===== config.mk =====
export PLATFORM = ihp-sg13g2
export DESIGN_NAME = decimal_number_display
export DESIGN_NICKNAME = d
export VERILOG_FILES = /design/src/rtl/display_pkg.sv /design/src/rtl/digit_segment_decoder.sv /design/src/rtl/decimal_number_display.sv
export SDC_FILE = /design/constraint.sdc
export NUM_CORES = 1
export LEC_CHECK = 0
export BUFFER_PORTS_ARGS = -buffer_cell sg13g2_buf_4
export CAP_MARGIN = 40
export CORE_MARGIN = 20
export CORE_UTILIZATION = 45
export CTS_BUF_LIST = sg13g2_buf_8
export DETAILED_ROUTE_END_ITERATION = 10
export PLACE_DENSITY = 0.61
export SYNTH_ARGS = -nofsm -noshare
export SYNTH_HDL_FRONTEND = slang
export SYNTH_SLANG_ARGS = --single-unit

===== constraint.sdc =====
create_clock -name clk -period 3.1 [get_ports clk]
set_input_delay 0.31 -clock clk [delete_from_list [all_inputs] [get_ports clk]]
set_output_delay 0.31 -clock clk [all_outputs]
set_load 0.02 [all_outputs]

===== src/rtl/display_pkg.sv =====
// Shared digit/segment types and special digit codes for the decimal display path.
package display_pkg;

    typedef logic [3:0] Digit;

    // Bit order per digit: {top_left, top, top_right, bottom_right, bottom, bottom_left, middle}
    typedef logic [6:0] Segments;

    localparam Digit EMPTY_DIGIT = 4'hF;
    localparam Digit MINUS_DIGIT = 4'hA;

    typedef enum logic [1:0] {
        IDLE,
        CONVERT,
        COMMIT
    } state_t;

endpackage


===== src/rtl/digit_segment_decoder.sv =====
// Combinational digit code to 7-segment glyph; no latency, no flow control.
module digit_segment_decoder
    import display_pkg::*;
(
    input  Digit    digit,
    output Segments segments
);

    always_comb begin
        segments = 7'b0000000;
        case (digit)
            4'd0:        segments = 7'b1111110;
            4'd1:        segments = 7'b0011000;
            4'd2:        segments = 7'b0110111;
            4'd3:        segments = 7'b0111101;
            4'd4:        segments = 7'b1011001;
            4'd5:        segments = 7'b1101101;
            4'd6:        segments = 7'b1101111;
            4'd7:        segments = 7'b0111000;
            4'd8:        segments = 7'b1111111;
            4'd9:        segments = 7'b1111101;
            MINUS_DIGIT: segments = 7'b0000001;
            default:     segments = 7'b0000000;
        endcase
    end

endmodule


===== src/rtl/decimal_number_display.sv =====
// Binary to multi-digit 7-segment converter, one digit per cycle, committed atomically.
// Done NUM_DIGITS+1 cycles after accept; requests arriving while busy are dropped.
module decimal_number_display
    import display_pkg::*;
#(
    parameter int WIDTH      = 16,
    parameter int NUM_DIGITS = 5,
    parameter bit SIGNED     = 1'b0,
    parameter bit SHOW_ZERO  = 1'b1
) (
    input  logic                    clk,
    input  logic                    rst,
    input  logic                    in_valid,
    output logic                    in_ready,
    input  logic [WIDTH-1:0]        in_number,
    output logic                    done,
    output logic                    overflow,
    output logic [7*NUM_DIGITS-1:0] segments
);

    localparam int RW   = WIDTH + 1;
    localparam int IDXW = (NUM_DIGITS > 1) ? $clog2(NUM_DIGITS) : 1;

    state_t                  state, state_nxt;
    logic [RW-1:0]           rem, rem_div, mag_in;
    Digit                    rem_mod, cur_digit;
    logic [IDXW-1:0]         idx;
    logic                    neg, minus_done, cur_minus, last, ovf_nxt;
    Digit                    shadow     [NUM_DIGITS];
    Digit                    shadow_nxt [NUM_DIGITS];
    Digit                    show       [NUM_DIGITS];
    Segments                 glyph      [NUM_DIGITS];
    logic [7*NUM_DIGITS-1:0] seg_nxt;

    // Extra bit keeps the magnitude of the most-negative input exact.
    always_comb begin
        if (SIGNED && in_number[WIDTH-1])
            mag_in = -{in_number[WIDTH-1], in_number};
        else
            mag_in = {1'b0, in_number};
    end

    assign rem_div = rem / RW'(10);
    assign rem_mod = Digit'(rem % RW'(10));
    assign last    = (idx == IDXW'(NUM_DIGITS - 1));

    always_comb begin
        cur_minus = 1'b0;
        if (rem != '0)
            cur_digit = rem_mod;
        else if (neg && !minus_done) begin
            cur_digit = MINUS_DIGIT;
            cur_minus = 1'b1;
        end else if (idx == '0 && SHOW_ZERO)
            cur_digit = 4'd0;
        else
            cur_digit = EMPTY_DIGIT;
    end

    // Final digit is merged combinationally so the glyphs land on the same edge as COMMIT entry.
    assign ovf_nxt = (rem_div != '0) || (neg && !(minus_done || cur_minus));

    for (genvar d = 0; d < NUM_DIGITS; d++) begin : g_digit
        assign shadow_nxt[d] = (idx == IDXW'(d)) ? cur_digit : shadow[d];
        assign show[d]       = ovf_nxt ? MINUS_DIGIT : shadow_nxt[d];
        digit_segment_decoder u_dec (
            .digit    (show[d]),
            .segments (glyph[d])
        );
        assign seg_nxt[7*d +: 7] = glyph[d];
    end

    always_comb begin
        state_nxt = state;
        in_ready  = 1'b0;
        done      = 1'b0;
        case (state)
            IDLE: begin
                in_ready = 1'b1;
                if (in_valid) state_nxt = CONVERT;
            end
            CONVERT: begin
                if (last) state_nxt = COMMIT;
            end
            COMMIT: begin
                done      = 1'b1;
                state_nxt = IDLE;
            end
            default: state_nxt = IDLE;
        endcase
    end

    always_ff @(posedge clk) begin
        if (rst) begin
            state      <= IDLE;
            segments   <= '0;
            overflow   <= 1'b0;
            rem        <= '0;
            idx        <= '0;
            neg        <= 1'b0;
            minus_done <= 1'b0;
            for (int d = 0; d < NUM_DIGITS; d++) shadow[d] <= EMPTY_DIGIT;
        end else begin
            state <= state_nxt;
            if (state == IDLE && in_valid) begin
                rem        <= mag_in;
                neg        <= SIGNED && in_number[WIDTH-1];
                idx        <= '0;
                minus_done <= 1'b0;
            end else if (state == CONVERT) begin
                for (int d = 0; d < NUM_DIGITS; d++) shadow[d] <= shadow_nxt[d];
                rem        <= rem_div;
                minus_done <= minus_done | cur_minus;
                idx        <= idx + IDXW'(1);
                if (last) begin
                    segments <= seg_nxt;
                    overflow <= ovf_nxt;
                end
            end
        end
    end

endmodule

Word-level counts from Yosys, hierarchy flattened
Memories as Yosys holds them, arrays and structs flattened. A register that Yosys moved wholly into a read port is not among the register bits.
Cells that the tools add are included.
{"block": "word_totals", "output_inout_bits": 38, "mem_bits_ro": 560, "mem_count": 6, "ramBits": 20, "ff_bits": 23, "in_bits": 19}
{"block": "classes", "mux": 30, "n_bitwise": 6, "eq_ne": 8, "div": 2, "add_sub_neg": 1, "reduce_logical": 9}
{"memory": "(no name shown)", "words": 16, "word_bits": 7, "read_ports": 1, "rd_ports_with_merged_regs": 1, "wr": 0, "line": "digit_segment_decoder.sv:11", "rtl": "case (digit)"}
{"memory": "(no name shown)", "words": 16, "word_bits": 7, "read_ports": 1, "rd_ports_with_merged_regs": 1, "wr": 0, "line": "digit_segment_decoder.sv:11"}
{"memory": "(no name shown)", "words": 16, "word_bits": 7, "read_ports": 1, "rd_ports_with_merged_regs": 1, "wr": 0, "line": "digit_segment_decoder.sv:11"}
{"memory": "(no name shown)", "words": 16, "word_bits": 7, "read_ports": 1, "rd_ports_with_merged_regs": 1, "wr": 0, "line": "digit_segment_decoder.sv:11"}
{"memory": "(no name shown)", "words": 16, "word_bits": 7, "read_ports": 1, "rd_ports_with_merged_regs": 1, "wr": 0, "line": "digit_segment_decoder.sv:11"}
{"memory": "shadow", "words": 5, "word_bits": 4, "read_ports": 5, "rd_ports_with_merged_regs": 0, "wr": 5, "line": "decimal_number_display.sv:29", "rtl": "Digit shadow [NUM_DIGITS];"}
{"op": "$mux W4", "count": 17}
{"op": "$reduce_bool A17 Y1", "count": 2}
{"op": "$mux W16", "count": 2}
{"op": "$div A17 B4 Y17 const B", "count": 1}
{"op": "$mod A17 B4 Y17 const B", "count": 1}
{"op": "$mux W1", "count": 8}
{"op": "$eq A3 B2 Y1 const B", "count": 2}
{"op": "$or A1 B1 Y1", "count": 5}
{"op": "$mux W2", "count": 2}
{"op": "$ne A2 B2 Y1 const B", "count": 2}
{"op": "$pmux W2 S2", "count": 1}
{"op": "$add A3 B1 Y3 const B", "count": 1}
{"op": "$eq A3 B1 Y1 const B", "count": 1}
{"op": "$eq A3 B3 Y1 const B", "count": 1}
{"op": "$logic_not A3 Y1", "count": 1}
{"op": "$reduce_and A3 Y1", "count": 1}
{"op": "$eq A2 B1 Y1 const B", "count": 1}
{"op": "$eq A2 B2 Y1 const B", "count": 1}
{"op": "$logic_not A2 Y1", "count": 1}
{"op": "$reduce_and A2 Y1", "count": 1}
{"op": "$reduce_bool A2 Y1", "count": 1}
{"op": "$reduce_or A2 Y1", "count": 1}
{"op": "$logic_and A1 B1 Y1", "count": 1}
{"op": "$not A1 Y1", "count": 1}

Depth between registers and ports, before layout
Gate-level depths: netlist (run 1).
{"block": "depth", "ltp_word": 6, "depth_mapped": 28, "ltp_nobuf": 18}

Hierarchy
From an unflattened synthesis (run 1), not the netlist that was laid out.
{"block": "hier_totals", "hier_cells": 938, "area_unflattened_um2": 12122.1}
{"mod": "decimal_number_display", "cells_per_inst": 823, "seq_area_each_um2": 3772.1, "instances": 1, "area_per_inst_um2": 10995.5}
{"mod": "digit_segment_decoder (g_digit[1].u_dec ...)", "cells_per_inst": 23, "seq_area_each_um2": 0.0, "instances": 3, "area_per_inst_um2": 223.1}
{"mod": "digit_segment_decoder (g_digit[2].u_dec)", "cells_per_inst": 24, "seq_area_each_um2": 0.0, "instances": 1, "area_per_inst_um2": 235.8}
{"mod": "digit_segment_decoder (g_digit[0].u_dec)", "cells_per_inst": 22, "seq_area_each_um2": 0.0, "instances": 1, "area_per_inst_um2": 221.3}

Least setup slack after synthesis (run 1)
No wires, ideal clock.
{"block": "synth_timing", "path_type": "register to register", "start": "register rem[14]", "end": "register segments[30]", "required_time_ns": 2.962, "slack_ns": -0.226, "arrival_time_ns": 3.188, "path_stages_with_launch": 26, "path_cell_list": "dfrbpq_1 > buf_16 > nor2b_2 > buf_8 > xnor2_1 > a221oi_1 > nand2b_1 > buf_8 > nand2_2 > a221oi_1 > nand4_1 > a22oi_1 > buf_4 > o21ai_1 > or4_1 > buf_1 > xnor2_1 > o21ai_1 > nor4_2 > mux2_1 > buf_4 > o21ai_1 > buf_8 > o21ai_1 > a21o_1 > a221oi_1"}
{"block": "synth_via", "elab_chain_len": 4, "word_cells_on_any_way": 7}
{"item": "from (decl)", "line": "decimal_number_display.sv:25", "rtl": "logic [RW-1:0] rem, rem_div, mag_in;"}
{"item": "from (signal assigned)", "line": "decimal_number_display.sv:106", "rtl": "rem <= mag_in;"}
{"item": "from (signal assigned)", "line": "decimal_number_display.sv:112", "rtl": "rem <= rem_div;"}
{"item": "parallel branches: the longest is 3 deep, another holds $div A17 B4 Y17"}
{"item": "$mux W4 (*)", "line": "decimal_number_display.sv:65", "rtl": "assign show[d] = ovf_nxt ? MINUS_DIGIT : shadow_nxt[d];"}
{"item": "to (decl)", "line": "decimal_number_display.sv:18", "rtl": "output logic [7*NUM_DIGITS-1:0] segments"}
Mark *: on every way between the ends.
A chain may end at the register's enable or synchronous reset.

Worst setup path after layout (run 1)
{"block": "layout_timing", "start": "register rem[14]", "end": "register segments[20]"}
Same word-level chain as after synthesis.

==> results.sh, run 1 <==
export IMPL_fin_ws_ns=-0.520
export IMPL_drv_slew=0
export IMPL_wl_per_cell_microns=23.3
export IMPL_power_frac_comb_pct=49.3
export IMPL_grt_ovfl_total=0
export IMPL_clock_sinks=77
export IMPL_cp_max_fo=5
export IMPL_min_period_ns=3.62
export IMPL_io_buffers=56
export IMPL_grt_usage_pct=10.8
export IMPL_pwr_share_clk_pct=17.2
export IMPL_crit_type="flop to flop"
export IMPL_place_hpwl_microns=25200
export IMPL_diodes=0
export IMPL_rsz0062_at_grt="yes"
export IMPL_grt_pass1_wl_microns=53800
export IMPL_grt_pass1_vias=8593
export IMPL_hold_viol_final=0
export IMPL_synth_seq_cells=77
export IMPL_cts_buffers_inserted=17
export IMPL_start_util_pct=46.1
export IMPL_postLayoutCellArea_sq_um=17600
export IMPL_rows=43
export IMPL_cts_tree="built"
export IMPL_grt_max_degree=17
export IMPL_cp_slowest_cell="dfrbpq_2"
export IMPL_reg2reg_slack_ns=-0.52
export IMPL_p_switching_mw=1.45
export IMPL_worst_pin_slew_ns=0.468
export IMPL_outcome="finished, violations left"
export IMPL_setup_viol=52
export IMPL_via_per_inst=5.94
export IMPL_drc=0
export IMPL_die_h_microns=206
export IMPL_dr_wl_metal4_microns=1910
export IMPL_io_pins=57
export IMPL_routed_wl_microns=34700
export IMPL_metal2Wirelength_microns=16500
export IMPL_post_synth_top_area_cell="dfrbpq_1"
export IMPL_worst_hold_path_type="primary input to flop"
export IMPL_fp_dieW_microns=206
export IMPL_clock_skew_ns=0.0127
export IMPL_max_freq_mhz=276
export IMPL_first_pass_iters=5
export IMPL_cts_root_buf="buf_8"
export IMPL_syn_area_sq_um=12500
export IMPL_synth_seq_area_share_pct=30.3
export IMPL_drt_initial_drc_count=618
export IMPL_ys_flop_type="dfrbpq_1"
export IMPL_slew_headroom_pct=81.3
export IMPL_yosysUniqueCellTypes=39
export IMPL_core_area_sq_um=27000
export IMPL_power_density_nw_per_um2=239
export IMPL_clockBufferDepth=2
export IMPL_place_congestion=0.524
export IMPL_cp_arrival_ns=3.74
export IMPL_end_kind="flop"
export IMPL_cts_clk_slew_worst_paths_ns=0.03
export IMPL_ir_drop_mv=9.18
export IMPL_place_ws_ns=-0.484
export IMPL_dieArea_sq_um=42600
export IMPL_maxCapViolations=0
export IMPL_antenna_found_initial=0
export IMPL_crit_top_cell="buf_2"
export IMPL_syn_inst=981
export IMPL_dpl_cell_area_sq_um=15400
export IMPL_drive_gt1_share_pct=18.8
export IMPL_finalCritPeriodShare_pct=117
export IMPL_cp_start_kind="flop"
export IMPL_swShare_pct=34.4
export IMPL_antenna_left=0
export IMPL_topRoutingLayerUsed="Metal5"
export IMPL_clkLatencyLatePin_ns=0.24
export IMPL_leakagePower_nw=693
export IMPL_pwr_share_seq_pct=33.4
export IMPL_yosys_top_cells_area="dfrbpq_1 (30%), o21ai_1 (7.8%), nand2_1 (7.5%)"
export IMPL_violations="max-fanout violations, negative setup slack"
export IMPL_yosysWarnings=1
export IMPL_wl_metal3_microns=16200
export IMPL_synth_top_area_share_pct=30.3
export IMPL_drv_fanout=1
export IMPL_synth_avg_cell_area_sq_um=12.7
export IMPL_h_tree_depth=4
export IMPL_yosysMostFrequentCell="nand2_1"
export IMPL_via_count=8829
export IMPL_taps=0
export IMPL_holdBufCountCts=0
export IMPL_areaGrowthSynthToFinish_pct=41.3
export IMPL_required_ns=3.22
export IMPL_slowest_delay_ns=0.19
export IMPL_layout_nets=1493
export IMPL_internal_power_mw=2.76
export IMPL_synth_common_cells="nand2_1 (129), o21ai_1 (107), nor2_1 (80), dfrbpq_1 (77), a21oi_1 (69)"
[cells in the final DEF, fill, tap and decap left out, drive strengths merged]
master / n
nor2: 86
o21ai: 107
buf: 524
nor2b: 18
or3: 10
nand2b: 22
xnor2: 13
and3: 13
nand3: 49
tiehi: 77
inv: 37
nand2: 131
and4: 7
nand3b: 4
a221oi: 33
a21o: 30
nor4: 17
xor2: 4
a21oi: 73
nand4: 21
dfrbpq: 77
a22oi: 37
nor3: 42
or4: 3
or2: 14
mux2: 11
and2: 27
[power groups by stage]
stage          clock network [mW]  registers, mW  logic [mW]
3_3_place_gp                    0           1.42        1.63
4_1_cts                     0.743           1.41        1.90
2_1_floorplan                   0           1.40        1.14
6_report                    0.726           1.41        2.08
5_1_grt                     0.786           1.41        2.24
3_5_place_dp                    0           1.42        1.63
[flip-flops by register name, indices dropped and copies added, names as in the netlist]
name and count:
shadow 20, state 2, segments 35, overflow 1, idx 3, rem 16
[timing repair]
item | CTS | global route
setup buffers | 120 | 33
pin swaps | 100 | 55
setup endpoints to repair | 52 | 53
gates resized for setup | 94 | 36
[final timing paths]
| path | from | to | depth (start not counted) |
|---|---|---|---|
| worst max-delay path | rem[14] | segments[20] | 29 |
| worst min-delay path | in_number[15] | rem[15] | 3 |
| worst max register to register | rem[14] | segments[20] | 29 |
| worst min register to register | segments[3] | segments[3] | 2 |
[through the flow]
step	instances	hold WS [ns]	TNS (ns)	power (mW)	utilization [%]
after global placement	1315	0.277	-19.70	3.05	57.0
after floorplan	1057	0.288	-1.09	2.54	-
after CTS	1461	0.231	-9.39	4.05	63.8
after detailed placement	1315	0.280	-19.35	3.05	57.0
after global routing	1487	0.233	-32.41	4.44	65.2
final	1487	0.248	-20.22	4.21	65.2
[worst max-delay path, delay by kind of cell, from the launching register on]
kind            cells  cell delay (ns)
simple gates       11             1.29
buf+inv            12             1.25
compound gates      6             0.80
flops               1             0.19
[layer usage]
metal | global-route usage (%) | vias up
Metal5 | 0 | -
Metal4 | 0.127 | 4
Metal3 | 18.4 | 356
Metal2 | 25.3 | 4019
Metal1 | - | 4450
[logic make-up (layout without fill, tap and decap cells)]
| logic type | count (synthesis) | in the layout | synth area share, % |
|---|---|---|---|
| muxes | 11 | 11 | 1.60 |
| xor gates and xnor gates | 17 | 17 | 1.98 |
| other | 1 | 77 | 0.0583 |
| AOI/OAI and AO/OA | 280 | 280 | 23.4 |
| buffers and inverters | 131 | 561 | 9.49 |
| DFF | 77 | 77 | 30.3 |
| and+or+nand+nor | 464 | 464 | 33.1 |
[area by class of cell]
class                      count  area, sq um
timing repair buffer         507         4820
clock inverter                15         81.6
tie                           77          559
multi-input combinational    772         7830
fill                        1475         9400
sequential                    77         3780
clock buffer                  17          401
inverter                      22          123
Power figures use the tool's default switching activity.
==> inputs of run 2 (changes only) <==
--- a/config.mk
+++ b/config.mk
@@ -7,11 +7,13 @@
 export LEC_CHECK = 0
 export BUFFER_PORTS_ARGS = -buffer_cell sg13g2_buf_4
 export CAP_MARGIN = 40
+export CELL_PAD_IN_SITES_DETAIL_PLACEMENT = 1
+export CELL_PAD_IN_SITES_GLOBAL_PLACEMENT = 1
 export CORE_MARGIN = 20
-export CORE_UTILIZATION = 45
+export CORE_UTILIZATION = 44
 export CTS_BUF_LIST = sg13g2_buf_8
 export DETAILED_ROUTE_END_ITERATION = 10
-export PLACE_DENSITY = 0.61
+export PLACE_DENSITY_LB_ADDON = 0.2
 export SYNTH_ARGS = -nofsm -noshare
 export SYNTH_HDL_FRONTEND = slang
 export SYNTH_SLANG_ARGS = --single-unit
==> constraint.sdc (replaced) <==
create_clock -name clk -period 2.91 [get_ports clk]
set_input_delay 0.291 -clock clk [delete_from_list [all_inputs] [get_ports clk]]
set_output_delay 0.291 -clock clk [all_outputs]
set_load 0.02 [all_outputs]
==> run 2 against run 1 <==
The run still ends with max-fanout violations, negative setup slack unresolved. Cell count rose by 1.1%. Routed wire length rose by 64%. Power rose by 24%. Combinational power rose by 40%. Largest cell class unchanged. Sequential share of layout area fell by 0.58 points.
==> results.sh, run 2 (synthesis results as in run 1) <==
export IMPL_outcome="finished, violations left"
export IMPL_violations="max-fanout violations, negative setup slack"
export IMPL_hold_viol_final=0
export IMPL_reg2reg_from="rem[10]"
export IMPL_r2r_end="segments[14]"
export IMPL_diodes=0
export IMPL_dpl_cell_area_sq_um=15700
export IMPL_cts_root_buf="buf_8"
export IMPL_internal_power_mw=3.19
export IMPL_mostFrequentLayoutCells="buf_1 (333), nand2_1 (111), o21ai_1 (107)"
export IMPL_layout_nets=1509
export IMPL_place_hpwl_microns=29100
export IMPL_finalCritPeriodShare_pct=145
export IMPL_largest_registers="segments (35), shadow (20), rem (16)"
export IMPL_cp_start_kind="flop"
export IMPL_routed_wl_microns=57000
export IMPL_io_buffers=56
export IMPL_cp_slowest_cell="nor4_2"
export IMPL_pwr_share_clk_pct=15.7
export IMPL_clockBufferDepth=2
export IMPL_drive_gt1_share_pct=21.7
export IMPL_slew_headroom_pct=75.9
export IMPL_areaGrowthSynthToFinish_pct=45.2
export IMPL_wl_metal3_microns=21200
export IMPL_antenna_left=0
export IMPL_grt_max_degree=17
export IMPL_cts_buffers_inserted=17
export IMPL_fin_ws_ns=-1.31
export IMPL_cp_arrival_ns=4.32
export IMPL_cts_clk_slew_worst_paths_ns=0.04
export IMPL_rsz0062_at_grt="yes"
export IMPL_grt_ovfl_total=0
export IMPL_drv_fanout=1
export IMPL_reg2reg_slack_ns=-1.31
export IMPL_drt_initial_drc_count=1474
export IMPL_maxCapViolations=0
export IMPL_start_util_pct=45.6
export IMPL_taps=0
export IMPL_power_frac_comb_pct=55.6
export IMPL_grt_usage_pct=14.1
export IMPL_antenna_found_initial=0
export IMPL_setup_viol=55
export IMPL_cp_max_fo=7
export IMPL_leakagePower_nw=495
export IMPL_io_pins=57
export IMPL_grt_pass1_wl_microns=70200
export IMPL_drc=0
export IMPL_crit_type="flop to flop"
export IMPL_drv_slew=0
export IMPL_required_ns=3.01
export IMPL_dr_wl_metal4_microns=8780
export IMPL_slowest_delay_ns=0.27
export IMPL_power_density_nw_per_um2=289
export IMPL_largest_reg_flops=35
export IMPL_core_area_sq_um=27300
export IMPL_dieArea_sq_um=43400
export IMPL_grt_pass1_vias=9535
export IMPL_clock_sinks=77
export IMPL_rows=43
export IMPL_topRoutingLayerUsed="Metal5"
export IMPL_clkLatencyLatePin_ns=0.25
export IMPL_hold_start="rst"
export IMPL_hold_depth=2
export IMPL_ir_drop_mv=13.0
export IMPL_die_h_microns=208
export IMPL_layout_commonest_cell="buf_1"
export IMPL_wl_per_cell_microns=38.0
export IMPL_max_freq_mhz=237
export IMPL_min_period_ns=4.22
export IMPL_first_pass_iters=5
export IMPL_tns_ns=-61.86
export IMPL_postLayoutCellArea_sq_um=18100
export IMPL_largest_register="segments"
export IMPL_holdBufCountCts=0
export IMPL_cts_tree="built"
export IMPL_via_per_inst=7.37
export IMPL_swShare_pct=39.0
export IMPL_metal2Wirelength_microns=26700
export IMPL_pwr_share_seq_pct=28.7
export IMPL_reg2reg_depth=28
export IMPL_end_kind="flop"
export IMPL_place_congestion=0.540
export IMPL_h_tree_depth=4
export IMPL_p_switching_mw=2.04
export IMPL_worst_hold_path_type="primary input to flop"
export IMPL_worst_pin_slew_ns=0.604
export IMPL_via_count=11100
export IMPL_clock_skew_ns=0.0142
export IMPL_fp_dieW_microns=208
export IMPL_crit_top_cell="buf_1"
export IMPL_holdPathEnd="segments[29]"
[run 2: layout make-up]
class,instances,area (sq um)
fillers,2050,9230
clock inverters,15,81.6
flip-flops and latches,77,3780
repair buffers,523,5220
multi-input cells,772,7910
tie cells,77,559
clock buffers,17,401
inverters,22,125
[run 2: critical path: cells and delay by family, from the launching register on]
| kind | cells | cell delay (ns) |
|---|---|---|
| flip-flops | 1 | 0.24 |
| AND/OR/NAND/NOR | 7 | 1.22 |
| multiplexers | 1 | 0.15 |
| AO/OA/AOI/OAI | 8 | 1.07 |
| buffers and inverters | 12 | 1.40 |
[run 2: metrics by stage]
stage                     cells  hold slack (ns)  power [mW]  worst slack [ns]  util [%]
after floorplan            1057            0.290        2.76            -0.360         -
after global placement     1336            0.278        3.26            -0.685      57.3
after detailed placement   1336            0.282        3.32            -0.761      57.3
after CTS                  1449            0.189        4.46            -0.553      63.0
after global routing       1503            0.186        5.39             -1.49      66.2
final                      1503            0.208        5.23             -1.31      66.2
[run 2: how the worst max path moves through the flow]
stage	start	end	slack, ns
detailed placement	rem[12]	segments[29]	-0.76
CTS	rem[14]	segments[7]	-0.55
floorplan	rem[14]	segments[30]	-0.36
global route	rem[10]	segments[30]	-1.49
global placement	rem[13]	segments[29]	-0.69
finish	rem[10]	segments[14]	-1.31
[run 2: timing repair]
item | CTS | global route
pin swaps | 99 | 74
endpoints found under the setup margin | 53 | 54
resized for setup | 86 | 86
setup buffers | 88 | 65
[run 2: routing by layer]
metal,track usage (%),up-vias
Metal1,-,4478
Metal2,37.0,5446
Metal3,20.0,1115
Metal4,1.58,39
Metal5,0.0736,-
[run 2: power by group through the flow]
stage | Clock (mW) | Combinational, mW | Sequential, mW
2_1_floorplan | 0 | 1.27 | 1.49
3_3_place_gp | 0 | 1.76 | 1.51
3_5_place_dp | 0 | 1.82 | 1.51
4_1_cts | 0.796 | 2.17 | 1.49
5_1_grt | 0.862 | 3.03 | 1.50
6_report | 0.820 | 2.91 | 1.50
==> inputs of run 3 (changes only) <==
--- a/config.mk
+++ b/config.mk
@@ -9,6 +9,7 @@
 export CAP_MARGIN = 40
 export CELL_PAD_IN_SITES_DETAIL_PLACEMENT = 1
 export CELL_PAD_IN_SITES_GLOBAL_PLACEMENT = 1
+export CORE_ASPECT_RATIO = 0.8
 export CORE_MARGIN = 20
 export CORE_UTILIZATION = 44
 export CTS_BUF_LIST = sg13g2_buf_8
==> run 3 against run 2 <==
The flow still finishes with violations (max-fanout violations, negative setup slack). Count of clock-buffer cells in the layout unchanged. Worst setup slack improved by 0.27 ns. Cell count decreased by 3.6%. Non-clock buffer count decreased by 54. Fmax increased by 6.8%. Final area decreased by 4.2%. Via count decreased by 12%. Critical path depth decreased by 2. Hold slack got worse by 0.018 ns. Sequential cell count unchanged. Highest routed layer unchanged.
==> results.sh, run 3 (synthesis results as in run 1) <==
export IMPL_outcome="finished, violations left"
export IMPL_violations="max-fanout violations, negative setup slack"
export IMPL_holdBufCountCts=0
export IMPL_via_count=9745
export IMPL_max_freq_mhz=253
export IMPL_layout_commonest_cell="buf_1"
export IMPL_grt_pass1_vias=9088
export IMPL_taps=0
export IMPL_mostFrequentLayoutCells="buf_1 (296), nand2_1 (119), o21ai_1 (107)"
export IMPL_pwr_share_seq_pct=31.2
export IMPL_cts_buffers_inserted=17
export IMPL_regArea_sq_um=3780
export IMPL_dpl_cell_area_sq_um=15500
export IMPL_cp_start_kind="flop"
export IMPL_rsz0062_at_grt="yes"
export IMPL_slowest_delay_ns=0.29
export IMPL_drc=0
export IMPL_cp_slowest_cell="a221oi_1"
export IMPL_clockBufferDepth=2
export IMPL_areaGrowthSynthToFinish_pct=39.1
export IMPL_slew_headroom_pct=82.2
export IMPL_power_frac_comb_pct=52.4
export IMPL_hold_start="rst"
export IMPL_drt_initial_drc_count=935
export IMPL_required_ns=3.02
export IMPL_io_pins=57
export IMPL_maxCapViolations=0
export IMPL_drv_fanout=1
export IMPL_end_kind="flop"
export IMPL_routed_wl_microns=46000
export IMPL_finalCritPeriodShare_pct=136
export IMPL_place_congestion=0.524
export IMPL_p_switching_mw=1.81
export IMPL_cts_clk_slew_worst_paths_ns=0.03
export IMPL_die_h_microns=190
export IMPL_largest_register="segments"
export IMPL_power_density_nw_per_um2=278
export IMPL_grt_pass1_wl_microns=62700
export IMPL_diodes=0
export IMPL_cp_max_fo=8
export IMPL_cts_root_buf="buf_8"
export IMPL_worst_pin_slew_ns=0.447
export IMPL_first_pass_iters=5
export IMPL_reg2reg_slack_ns=-1.04
export IMPL_startpoint="rem[13]"
export IMPL_via_per_inst=6.73
export IMPL_grt_usage_pct=12.3
export IMPL_clock_sinks=77
export IMPL_cp_top_family="compound AO/OA/AOI/OAI gates"
export IMPL_pwr_share_clk_pct=16.4
export IMPL_dr_wl_metal4_microns=4530
export IMPL_cp_num_buf_inv=8
export IMPL_postLayoutCellArea_sq_um=17300
export IMPL_swShare_pct=37.6
export IMPL_start_util_pct=45.0
export IMPL_worst_hold_path_type="primary input to flop"
export IMPL_internal_power_mw=3.00
export IMPL_fin_util_pct=62.6
export IMPL_place_hpwl_microns=29500
export IMPL_layout_nets=1455
export IMPL_io_buffers=56
export IMPL_min_period_ns=3.95
export IMPL_clkLatencyLatePin_ns=0.24
export IMPL_antenna_found_initial=0
export IMPL_largest_registers="segments (35), shadow (20), rem (16)"
export IMPL_antenna_left=0
export IMPL_largest_reg_flops=35
export IMPL_clock_skew_ns=0.00996
export IMPL_ir_drop_mv=8.10
export IMPL_wl_per_cell_microns=31.7
export IMPL_power_mw=4.82
export IMPL_cts_tree="built"
export IMPL_crit_type="flop to flop"
export IMPL_reg2reg_from="rem[13]"
export IMPL_rows=39
export IMPL_drv_slew=0
export IMPL_multiInputGateArea_sq_um=7890
export IMPL_cp_arrival_ns=4.07
export IMPL_core_area_sq_um=27700
export IMPL_leakagePower_nw=567
export IMPL_grt_ovfl_total=0
export IMPL_fin_ws_ns=-1.04
export IMPL_fillers=2105
export IMPL_h_tree_depth=4
export IMPL_drive_gt1_share_pct=21.0
export IMPL_wl_metal3_microns=19500
export IMPL_crit_top_cell="o21ai_1"
export IMPL_dieArea_sq_um=43400
export IMPL_fp_dieW_microns=228
export IMPL_hold_viol_final=0
export IMPL_grt_max_degree=17
export IMPL_place_inst=1320
export IMPL_instances_no_fill=1449
export IMPL_setup_viol=54
export IMPL_metal2Wirelength_microns=21700
## run 3: cell types whose count changed in the layout (fill, tap and decap cells not counted), sizes merged
cell  previous run  this run
buf            540       486
## run 3: timing repair
action / in CTS / in global routing
setup buffers: 58 / 45
pin swaps: 65 / 70
setup endpoints to repair: 53 / 55
resized for setup: 59 / 68
## run 3: layout make-up
class                   count  area share (%)
clock inverters            15           0.472
clock buffers              17            2.32
flip-flops and latches     77            21.8
inverters                  22           0.744
tie cells                  77            3.23
repair buffers            469            25.8
multi-input cells         772            45.6
## run 3: power groups by stage
stage                     combinational, mW  sequential [mW]  clock, mW
final                                  2.52             1.50      0.789
after global routing                   2.65             1.51      0.843
after CTS                              2.13             1.50      0.790
after detailed placement               1.89             1.51          0
after global placement                 1.82             1.51          0
after floorplan                        1.27             1.49          0
## run 3: path summary, 6_finish.rpt
check | end | cells past startpoint
worst min-delay path | rem[15] | 2
worst max register to register | segments[7] | 26
worst max-delay path | segments[7] | 26
worst min register to register | segments[4] | 2
## run 3: per-layer routing
metal   GRT usage, %  part of all wire [%]
Metal2          30.3                    47
Metal3          19.9                    42
Metal4         0.234                   9.8
Metal5         0.104                  0.64
## run 3: metrics by stage
stage,setup TNS (ns),hold WS (ns),worst slack (ns)
final,-47.62,0.190,-1.04
after global routing,-56.31,0.160,-1.21
after CTS,-25.92,0.173,-0.606
after detailed placement,-37.76,0.279,-0.832
after global placement,-32.52,0.276,-0.724
after floorplan,-8.16,0.290,-0.360
